## src/rtl/dmem_arbiter.sv

```systemverilog
// rtl/dmem_arbiter.sv - two-port round-robin arbiter and one-cycle access sequencer for datamemory
// Optional misalignment check enabled by defining DMEM_ARB_ALIGN_CHK_EN
module dmem_arbiter #(
    parameter int DM_ADDRESS = 9,
    parameter int DATA_W     = 32
) (
    input  logic                  clk,
    input  logic                  reset,

    input  logic                  p0_req,
    output logic                  p0_gnt,
    input  logic                  p0_we,
    input  logic [DM_ADDRESS-1:0] p0_addr,
    input  logic [DATA_W-1:0]     p0_wdata,
    input  logic [2:0]            p0_funct3,
    output logic                  p0_rvalid,
    output logic [DATA_W-1:0]     p0_rdata,
    output logic                  p0_err,

    input  logic                  p1_req,
    output logic                  p1_gnt,
    input  logic                  p1_we,
    input  logic [DM_ADDRESS-1:0] p1_addr,
    input  logic [DATA_W-1:0]     p1_wdata,
    input  logic [2:0]            p1_funct3,
    output logic                  p1_rvalid,
    output logic [DATA_W-1:0]     p1_rdata,
    output logic                  p1_err,

    output logic                  MemRead,
    output logic                  MemWrite,
    output logic [DM_ADDRESS-1:0] a,
    output logic [DATA_W-1:0]     wd,
    output logic [2:0]            Funct3,
    input  logic [DATA_W-1:0]     rd
);

    localparam logic [0:0] S_IDLE   = 1'b0;
    localparam logic [0:0] S_ACCESS = 1'b1;

    logic [0:0]            state;
    logic [0:0]            state_nxt;
    logic                  last_grant;

    logic                  cmd_we;
    logic [DM_ADDRESS-1:0] cmd_addr;
    logic [DATA_W-1:0]     cmd_wdata;
    logic [2:0]            cmd_funct3;
    logic                  cmd_port;
    logic                  cmd_err;

    logic                  any_req;
    logic                  win_port;
    logic                  grant;

    logic                  sel_we;
    logic [DM_ADDRESS-1:0] sel_addr;
    logic [DATA_W-1:0]     sel_wdata;
    logic [2:0]            sel_funct3;
    logic                  sel_misal;

    logic                  in_access;
    logic [DATA_W-1:0]     resp_data;

    // Winner selection: a lone requester wins, a tie goes to the port not granted last
    always_comb begin
        any_req = p0_req | p1_req;
        if (p0_req && p1_req) begin
            win_port = ~last_grant;
        end else begin
            win_port = p1_req;
        end
        grant = any_req && (state == S_IDLE) && !reset;
    end

    assign p0_gnt = grant & ~win_port;
    assign p1_gnt = grant &  win_port;

    // Route the winning port's command fields toward the command registers
    always_comb begin
        sel_we     = win_port ? p1_we     : p0_we;
        sel_addr   = win_port ? p1_addr   : p0_addr;
        sel_wdata  = win_port ? p1_wdata  : p0_wdata;
        sel_funct3 = win_port ? p1_funct3 : p0_funct3;
    end

`ifdef DMEM_ARB_ALIGN_CHK_EN
    // Word needs addr[1:0]==0, halfword needs addr[0]==0, bytes are always aligned
    always_comb begin
        sel_misal = 1'b0;
        if (sel_funct3[1:0] == 2'b10) begin
            sel_misal = (sel_addr[1:0] != 2'b00);
        end else if (sel_funct3[1:0] == 2'b01) begin
            sel_misal = sel_addr[0];
        end
    end
`else
    assign sel_misal = 1'b0;
`endif

    // Next state: IDLE moves to ACCESS on a grant, ACCESS always lasts one cycle
    always_comb begin
        state_nxt = state;
        case (state)
            S_IDLE:   if (grant) state_nxt = S_ACCESS;
            S_ACCESS: state_nxt = S_IDLE;
            default:  state_nxt = S_IDLE;
        endcase
    end

    // State, round-robin pointer and command registers; the command is latched on grant
    always_ff @(posedge clk) begin
        if (reset) begin
            state      <= S_IDLE;
            last_grant <= 1'b1;
            cmd_we     <= 1'b0;
            cmd_addr   <= '0;
            cmd_wdata  <= '0;
            cmd_funct3 <= 3'b000;
            cmd_port   <= 1'b0;
            cmd_err    <= 1'b0;
        end else begin
            state <= state_nxt;
            if (grant) begin
                last_grant <= win_port;
                cmd_we     <= sel_we;
                cmd_addr   <= sel_addr;
                cmd_wdata  <= sel_wdata;
                cmd_funct3 <= sel_funct3;
                cmd_port   <= win_port;
                cmd_err    <= sel_misal;
            end
        end
    end

    // Memory strobes only in ACCESS; a flagged command keeps its slot but touches nothing
    assign in_access = (state == S_ACCESS);
    assign MemRead   = in_access & ~cmd_we & ~cmd_err;
    assign MemWrite  = in_access &  cmd_we & ~cmd_err;
    assign a         = in_access ? cmd_addr   : '0;
    assign wd        = in_access ? cmd_wdata  : '0;
    assign Funct3    = in_access ? cmd_funct3 : 3'b000;

    // Stores and flagged commands answer with zero data; loads return what memory gave
    assign resp_data = (cmd_we || cmd_err) ? '0 : rd;

    // Response pulse to the owning port; rdata holds until that port's next response
    always_ff @(posedge clk) begin
        if (reset) begin
            p0_rvalid <= 1'b0;
            p1_rvalid <= 1'b0;
            p0_rdata  <= '0;
            p1_rdata  <= '0;
        end else begin
            p0_rvalid <= in_access & ~cmd_port;
            p1_rvalid <= in_access &  cmd_port;
            if (in_access && !cmd_port) begin
                p0_rdata <= resp_data;
            end
            if (in_access && cmd_port) begin
                p1_rdata <= resp_data;
            end
        end
    end

`ifdef DMEM_ARB_ALIGN_CHK_EN
    // Misalignment flag travels with the response pulse
    always_ff @(posedge clk) begin
        if (reset) begin
            p0_err <= 1'b0;
            p1_err <= 1'b0;
        end else begin
            p0_err <= in_access & ~cmd_port & cmd_err;
            p1_err <= in_access &  cmd_port & cmd_err;
        end
    end
`else
    assign p0_err = 1'b0;
    assign p1_err = 1'b0;
`endif

endmodule

```

## config.mk

```make
export PLATFORM = asap7
export DESIGN_NAME = dmem_arbiter
export DESIGN_NICKNAME = d
export VERILOG_FILES = /design/src/rtl/dmem_arbiter.sv
export SDC_FILE = /design/constraint.sdc
export NUM_CORES = 1
export LEC_CHECK = 0
export BUFFER_PORTS_ARGS = -buffer_cell BUFx4_ASAP7_75t_R
export CAP_MARGIN = 40
export CORE_ASPECT_RATIO = 1.25
export CORE_MARGIN = 2
export CORE_UTILIZATION = 40
export CORNER = TC
export DETAILED_ROUTE_END_ITERATION = 16
export GPL_ROUTABILITY_DRIVEN = 0
export PLACE_DENSITY = 0.65
export REMOVE_ABC_BUFFERS = 1
export SLEW_MARGIN = 20
export SYNTH_ARGS = -nofsm -noshare
export SYNTH_HDL_FRONTEND = slang
export SYNTH_SLANG_ARGS = --single-unit
```

## constraint.sdc

```tcl
# times in ps, capacitances in fF
create_clock -name clk -period 320 [get_ports clk]
set_input_delay 16 -clock clk [delete_from_list [all_inputs] [get_ports clk]]
set_output_delay 16 -clock clk [all_outputs]
set_load 0.5 [all_outputs]
```

[Word level (Yosys, flattened, before mapping)]
Cells that the tools add are included.
Widths: inputs -> output; s select.
Operators by class
  mux-type cells: 11
  bitwise gates (word level): 12
  reductions and logical operators: 7
Operators by type and width (count)
  $mux 32: 3
  $mux 9: 2
  $and 1x1->1: 6
  $mux 3: 2
  $logic_and 1x1->1: 5
  $not 1->1: 5
  $mux 1: 3
  $logic_not 1->1: 2
  $pmux 1 s2: 1
  $or 1x1->1: 1
Storage, ports and cells
  register bits after elaboration: 114
  input port bits: 126
  word-level logic and storage cells: 41

[Depth between registers and ports, before layout]
Gate-level depths: netlist of the first run.
  word-level depth: 5
  depth in mapped cells: 7
  gate-level depth less buffers: 4

[Least setup slack after synthesis of the first run]
Ideal clock, no wire load.
  path kind: register -> register
  start: reg state (netlist: in_access)
  end: reg cmd_wdata[1]
  arrival time: 216.1 ps
  data required time: 299.1 ps
  setup slack: 83.0 ps
  stages on the path, launching flop included: 7
  clock period less this slack: 237.0 ps
  cells stage by stage: DFFHQNx1 INVx2 OR4x1 BUFx6f BUFx3 OA222x2 NOR2x2
On the way
  longest elaborated chain between the ends: 3
RTL lines
  from (decl): RTL line 41  | logic [0:0] state;
  from (signal assigned): RTL line 123  | state <= state_nxt;
  $not 1->1
  $logic_and 1x1->1 (2 in a row): RTL line 73  | grant = any_req && (state == S_IDLE) && !reset;
  to (signal assigned): RTL line 128  | cmd_wdata <= sel_wdata;
  to (decl): RTL line 47  | logic [DATA_W-1:0] cmd_wdata;
No other way between the ends.
A chain may end at the register's enable or synchronous reset.

[Worst setup path in the final report of the first run]
  start: reg state (netlist: in_access)
  end: reg cmd_wdata[23]
Same word-level chain as after synthesis.

==> results of run 1 <==
## flip-flops by register name, indices dropped and copies added, names as in the netlist
| name | cells |
|---|---|
| last_grant | 1 |
| cmd_we | 1 |
| p0_rvalid | 1 |
| p1_rvalid | 1 |
| cmd_funct3 | 3 |
| cmd_addr | 9 |
| cmd_wdata | 32 |
| cmd_port | 1 |
| p1_rdata | 32 |
| in_access | 1 |
| p0_rdata | 32 |
## worst register-to-register path, stage by stage (launching register included)
cell	delay, ps
DFFHQNx2	72
BUFx3	28
NAND2x1	13
AO211x2	42
BUFx6f	42
OA222x2	55
BUFx2	20
NOR2x1	10
BUFx2	28
## placed cells by master (no fill, tap or decap)
cell	instances
AO21x1	96
INVx1	160
OR3x1	1
OR4x1	1
INVx2	2
OA222x2	45
INVx3	2
NOR2x2	19
BUFx10	23
BUFx6f	9
BUFx24	3
BUFx3	6
TIELOx1	2
BUFx2	249
AND2x2	2
OAI21x1	1
AO211x2	1
OA211x2	1
AND3x1	65
BUFx4	241
DFFHQNx2	2
NAND2x1	34
NOR2x1	73
DFFHQNx1	112
OR2x2	2
BUFx4f	3
## layer usage
layer  global-route usage  vias to the layer above
M7                      0                        -
M3                 0.1617                      567
M2                 0.1760                     3915
M5                0.02542                        2
M6                      0                        0
M4                0.07295                       93
M1                      -                     3097
## cells by family after synthesis
kind of cell / count (synthesis) / synth area share
DFF: 114 / 0.4117
buffers and inverters: 221 / 0.1531
other: 1 / 0.0005417
and+or+nand+nor: 197 / 0.2273
AOI/OAI and AO/OA: 144 / 0.2073
## cell type report
type / count / area (um2) / area share
inverters: 162 / 7.115 / 0.05471
clock buffers: 30 / 6.240 / 0.04799
multi-input cells: 341 / 35.09 / 0.2699
tie cells: 2 / 0.08748 / 0.0006727
flip-flops and latches: 114 / 33.27 / 0.2559
well taps: 116 / 3.383 / 0.02601
clock inverters: 2 / 0.1458 / 0.001121
repair buffers: 504 / 44.70 / 0.3438
## cell usage after synthesis
cell type  number
OR4x1           1
NOR2x2         19
BUFx6f          7
OA222x2        45
DFFHQNx1      114
OR2x2           2
INVx1         160
TIELOx1         1
AO211x2         1
AO21x1         96
BUFx12f         1
OAI21x1         1
AND3x1         65
NAND2x1        34
OR3x1           1
BUFx4f          4
AND2x2          2
NOR2x1         73
BUFx3           5
BUFx2          42
OA211x2         1
INVx2           2
## power by group
group / switching [mW] / internal, mW / total [mW]
registers: 0.0155 / 0.465 / 0.481
clock network: 0.182 / 0.406 / 0.589
logic: 0.118 / 0.182 / 0.300
total: 0.316 / 1.05 / 1.37
## timing repair
action	in CTS	in global routing
setup buffers	0	2
endpoints found under the setup margin	3	27
gates cloned	0	1
endpoints found under the hold margin	111	10
gates resized for setup	5	5
pin swaps	0	0
hold buffers	206	40
## metrics by stage
stage / hold WS [ps] / instance area (um2) / cells
after floorplan: 12.05 / 75.54 / 619
after global placement: 59.90 / 105.3 / 990
after detailed placement: 59.93 / 105.3 / 990
after CTS: -21.86 / 126.7 / 1228
after global routing: 2.082 / 130.0 / 1271
final: 7.010 / 130.0 / 1271
## worst max-delay path by stage
stage / endpoint / startpoint / slack (ps) / cells past startpoint
2_1_floorplan: cmd_addr[1]$_SDFFE_PP0P_ / in_access$_SDFF_PP0_ / -288 / 4
3_3_place_gp: cmd_funct3[0]$_SDFFE_PP0P_ / last_grant$_SDFFE_PP1P_ / 62 / 5
3_5_place_dp: cmd_wdata[8]$_SDFFE_PP0P_ / last_grant$_SDFFE_PP1P_ / 58 / 5
4_1_cts: p0_gnt / last_grant$_SDFFE_PP1P_ / 5 / 5
5_1_grt: wd[28] / in_access$_SDFF_PP0_ / -0.7 / 3
6_report: cmd_wdata[23]$_SDFFE_PP0P_ / in_access$_SDFF_PP0_ / 5 / 8
==> summary.txt, run 1 <==
Timing
  • Max-slew headroom at the worst pin: 0.3605
  • Total Neg Setup Slack: 0 ps
  • Layout Skew: 5.972 ps
  • Period minus WS final: 315.3 ps
  • Final Cycle Share: 0.9853
  • Slew at the pin with the worst max-slew slack: 204.6 ps
  • Final Max Slew Viols: 0
  • Least setup slack across all paths after layout: 4.717 ps
  • Number of failing hold endpoints at the final stage: 0
  • Total setup violations reported at the end of the flow: 0
  • Top achievable clock speed: 3.172 GHz

Synthesis
  • Netlist Area Pre-Place: 80.74 um2
  • Total of warnings raised by yosys: 1
  • Cell types with the largest area share after synthesis: DFFHQNx1 (41%), AO21x1 (10%), OA222x2 (9.8%), INVx1 (8.7%), NOR2x1 (7.9%)
  • Netlist cell types: 22
  • Share of the yosys chip area belonging to registers: 0.4117
  • Share of the synthesized area in the top cell type: 0.4117
  • Cell type contributing the most total cell area after synthesis: DFFHQNx1
  • Cell count after synthesis: 677
  • Synthesized area per cell: 0.1193 um2
  • Number of synthesized register bits: 114

Detailed routing
  • Post-route DRC violation count: 0
  • Remaining antenna violation count after routing: 0
  • Vias after detailed routing: 7674
  • Wire length on M3: 1.069 mm
  • M2 Wirelength: 897 um
  • Number of optimization iterations in the first detailed-route pass: 4
  • DRC violation total after the first TritonRoute iteration: 182
  • Post-detailed-route wirelength per cell: 1.961 um
  • DR WL M4: 429 um
  • Total length of routed wires: 2.493 mm
  • Average via count per standard cell: 6.038

Placement
  • Final HPWL DP: 1.699 mm
  • Count of input and output buffers: 239
  • Post-place setup slack: 58.32 ps

Clock tree
  • Number of clock sinks: 114
  • Insertion delay to the later sink of the worst-skew pair: 83 ps
  • Cts bufs inserted: 17
  • CTS Buffer Depth: 2
  • Clock root buffer: BUFx4
  • Clock tree from TritonCTS: built
  • Number of H-tree levels: 4
  • Worst-path clk slew: 14 ps

Setup path
  • Worst path buffer plus inverter count: 4
  • Worst setup path category: flop to flop
  • Reg-to-reg setup timing slack: 5 ps
  • Maximum fanout encountered on the critical timing path: 36
  • Category of cells accounting for the largest share of critical-path delay: buffers and inverters
  • Data required time at the worst endpoint: 398 ps
  • Type of destination of the critical path: flop
  • Cell depth of the worst flop-to-flop path: 8
  • Sort of element at the start of the critical path: flop
  • Cell repeated most along the worst path: BUFx2
  • RR Startpoint: in_access$_SDFF_PP0_
  • CP Cell Sequence: BUFx3 > NAND2x1 > AO211x2 > BUFx6f > OA222x2 > BUFx2 > NOR2x1 > BUFx2
  • Slowest stage cell on the critical path: DFFHQNx2
  • Data arrival time at the worst-slack endpoint: 393 ps
  • Slowest Stage Delay on Critical Path: 72 ps
  • Destination of the worst register-to-register timing path: cmd_wdata[23]$_SDFFE_PP0P_

Cells and area
  • Count of filler cells inserted in the layout: 990
  • Final core utilization: 0.6572
  • Number of antenna cells inserted: 0
  • Net count of the finished layout: 1268
  • Layout Area Growth over Synthesis: 61.05%
  • Ratio of cells with drive above 1 in the final layout: 0.5281

Floorplanning
  • Placeable Area: 197.9 um2
  • Top-level port count: 242
  • Cell row count: 58
  • Initial standard-cell utilization of the core: 0.4080
  • Die Span X: 16.71 um
  • DIE AREA: 332.2 um2
  • Die extent in y: 19.88 um

GRT
  • Global routing usage summed across all routing layers: 0.08832
  • Via count of the first global-routing pass: 7336
  • Global-route wire length before repair: 3.811 mm
  • Maximum number of pins on one net before global-route repair: 66
  • GRT Residual Overflow: 0

Worst hold path
  • Class of the tightest hold or removal check: input pin to flop
  • Endpoint of the worst hold path: cmd_port$_SDFFE_PP0P_
  • Startpoint of the worst hold path: reset
  • Hold path cells: 5

Power
  • Worst IR Drop VDD: 0.003496 V
  • Leakage power figure: 131.8 nW
  • Power density normalized to cell area: 10530 nW/um2
  • Final Total Pwr: 1.369 mW

Outcome
  • Outcome: finished clean

Flow run
  • Max-cap viol count: 0
No activity file was read; power rests on OpenSTA's default activity.
==> inputs of run 2 (changes only) <==
--- a/config.mk
+++ b/config.mk
@@ -9,11 +9,11 @@
 export CAP_MARGIN = 40
 export CORE_ASPECT_RATIO = 1.25
 export CORE_MARGIN = 2
-export CORE_UTILIZATION = 40
+export CORE_UTILIZATION = 35
 export CORNER = TC
 export DETAILED_ROUTE_END_ITERATION = 16
 export GPL_ROUTABILITY_DRIVEN = 0
-export PLACE_DENSITY = 0.65
+export PLACE_DENSITY = 0.58
 export REMOVE_ABC_BUFFERS = 1
 export SLEW_MARGIN = 20
 export SYNTH_ARGS = -nofsm -noshare
==> summary.txt, run 2 (synthesis results as in run 1) <==
Cells and area
  • Ratio of cells with drive above 1 in the final layout: 0.5291
  • Net count of the finished layout: 1268
  • Layout Area Growth over Synthesis: 59.57%
  • Commonest cells after routing, fill and taps aside: BUFx2 (248), BUFx4 (241), INVx1 (158), DFFHQNx1 (112), AO21x1 (96)
  • Number of antenna cells inserted: 0
  • Commonest non-fill, non-tap cell in the layout: BUFx2
  • Top flop regs: cmd_wdata (32), p0_rdata (32), p1_rdata (32)

Timing
  • Max-slew headroom at the worst pin: 0.4484
  • Top achievable clock speed: 3.250 GHz
  • Number of failing hold endpoints at the final stage: 0
  • Final Max Slew Viols: 0
  • Final Cycle Share: 0.9615
  • Total Neg Setup Slack: 0 ps
  • Worst slack on hold paths: 7.500 ps
  • Total setup violations reported at the end of the flow: 0
  • Least setup slack across all paths after layout: 12.31 ps
  • Slew at the pin with the worst max-slew slack: 176.5 ps
  • Layout Skew: 4.354 ps
  • Period minus WS final: 307.7 ps

Clock tree
  • Number of clock sinks: 114
  • Worst-path clk slew: 14 ps
  • CTS Buffer Depth: 2
  • Insertion delay to the later sink of the worst-skew pair: 82 ps
  • Clock root buffer: BUFx4
  • Cts bufs inserted: 17
  • Number of H-tree levels: 4
  • Clock tree from TritonCTS: built

Setup path
  • Worst path buffer plus inverter count: 3
  • Worst setup path category: flop to output pin
  • Slowest Stage Delay on Critical Path: 73 ps
  • Slowest stage cell on the critical path: DFFHQNx2
  • CP Cell Sequence: INVx2 > BUFx4 > AND2x2 > BUFx4
  • Type of destination of the critical path: output pin
  • Data required time at the worst endpoint: 304 ps
  • Category of cells accounting for the largest share of critical-path delay: buffers and inverters
  • Sort of element at the start of the critical path: flop
  • Data arrival time at the worst-slack endpoint: 292 ps
  • Maximum fanout encountered on the critical timing path: 34
  • Cell repeated most along the worst path: BUFx4

Detailed routing
  • Average via count per standard cell: 5.836
  • Vias after detailed routing: 7452
  • Post-route DRC violation count: 0
  • Remaining antenna violation count after routing: 0
  • DRC violation total after the first TritonRoute iteration: 93
  • Number of optimization iterations in the first detailed-route pass: 4
  • Post-detailed-route wirelength per cell: 1.962 um
  • Total length of routed wires: 2.506 mm

Power
  • Leakage power figure: 129.1 nW
  • Worst IR Drop VDD: 0.003660 V
  • Power density normalized to cell area: 9804 nW/um2
  • Final Total Pwr: 1.263 mW

Floorplanning
  • DIE AREA: 369.0 um2
  • Placeable Area: 226.0 um2
  • Die Span X: 17.59 um
  • Die extent in y: 20.98 um
  • Cell row count: 62
  • Top-level port count: 242
  • Initial standard-cell utilization of the core: 0.3573

Worst hold path
  • Class of the tightest hold or removal check: input pin to flop

Outcome
  • Outcome: finished clean

GRT
  • GRT Residual Overflow: 0
  • Maximum number of pins on one net before global-route repair: 66
  • Global-route wire length before repair: 3.735 mm
  • Via count of the first global-routing pass: 7019
  • Global routing usage summed across all routing layers: 0.08056

Placement
  • Count of input and output buffers: 239
  • Post-place setup slack: 61.49 ps
  • Final HPWL DP: 1.724 mm

Flow run
  • Max-cap viol count: 0
==> run 2: changes by cell type in the layout (fill, tap and decap cells not counted), sizes merged <==
cell | previous run | this run
INV | 164 | 163
BUF | 534 | 533
==> run 2: worst reg2reg max path, stage delays in order, from the launching register on <==
cell	delay, ps
DFFHQNx2	73
OA211x2	50
BUFx3	36
OA222x2	58
BUFx2	20
NOR2x1	10
BUFx2	23
==> run 2: repair_timing <==
action,4_1_cts,5_1_grt
setup buffers,0,2
hold endpoints to repair,110,9
pin swaps,0,1
hold buffers,210,36
resized for setup,4,6
endpoints found under the setup margin,2,3
cloned,0,0
==> run 2: final cells by class <==
| cell class | count | area (um2) |
|---|---|---|
| fill | 1238 | 97.15 |
| timing repair buffer | 504 | 44.53 |
| multi-input combinational | 341 | 35.09 |
| sequential | 114 | 33.27 |
| inverter | 162 | 7.144 |
| clock buffer | 29 | 5.030 |
| tap | 124 | 3.616 |
| tie | 2 | 0.08748 |
| clock inverter | 1 | 0.07290 |
==> run 2: path summary, 6_finish.rpt <==
kind                        startpoint                         end  slack, ps  cells after the start
max               in_access$_SDFF_PP0_                     MemRead         12                      4
min                              reset       cmd_port$_SDFFE_PP0P_          8                      5
max reg2reg       in_access$_SDFF_PP0_  cmd_wdata[26]$_SDFFE_PP0P_         35                      6
min reg2reg  p1_rdata[23]$_SDFFE_PP0P_   p1_rdata[23]$_SDFFE_PP0P_         65                      2
==> run 2: per-layer routing <==
| metal | wire [um] | GRT usage |
|---|---|---|
| M2 | 881 | 0.1562 |
| M5 | 100 | 0.02311 |
| M7 | 0 | 0 |
| M6 | 0 | 0 |
| M3 | 1072 | 0.1453 |
| M4 | 452 | 0.07511 |
==> run 2: power breakdown <==
group / switching [mW] / leakage, nW / internal (mW)
clock network: 0.173 / 7.29 / 0.311
registers: 0.0166 / 25.5 / 0.466
logic: 0.115 / 96.3 / 0.182
total: 0.305 / 129 / 0.958
==> run 2: per-stage QoR <==
step	instance area [um2]	std cells	util
final	128.8	1277	0.5701
after global routing	128.8	1277	0.5701
after CTS	125.9	1239	0.5572
after detailed placement	105.4	999	0.4665
after global placement	105.4	999	0.4665
after floorplan	75.54	619	-
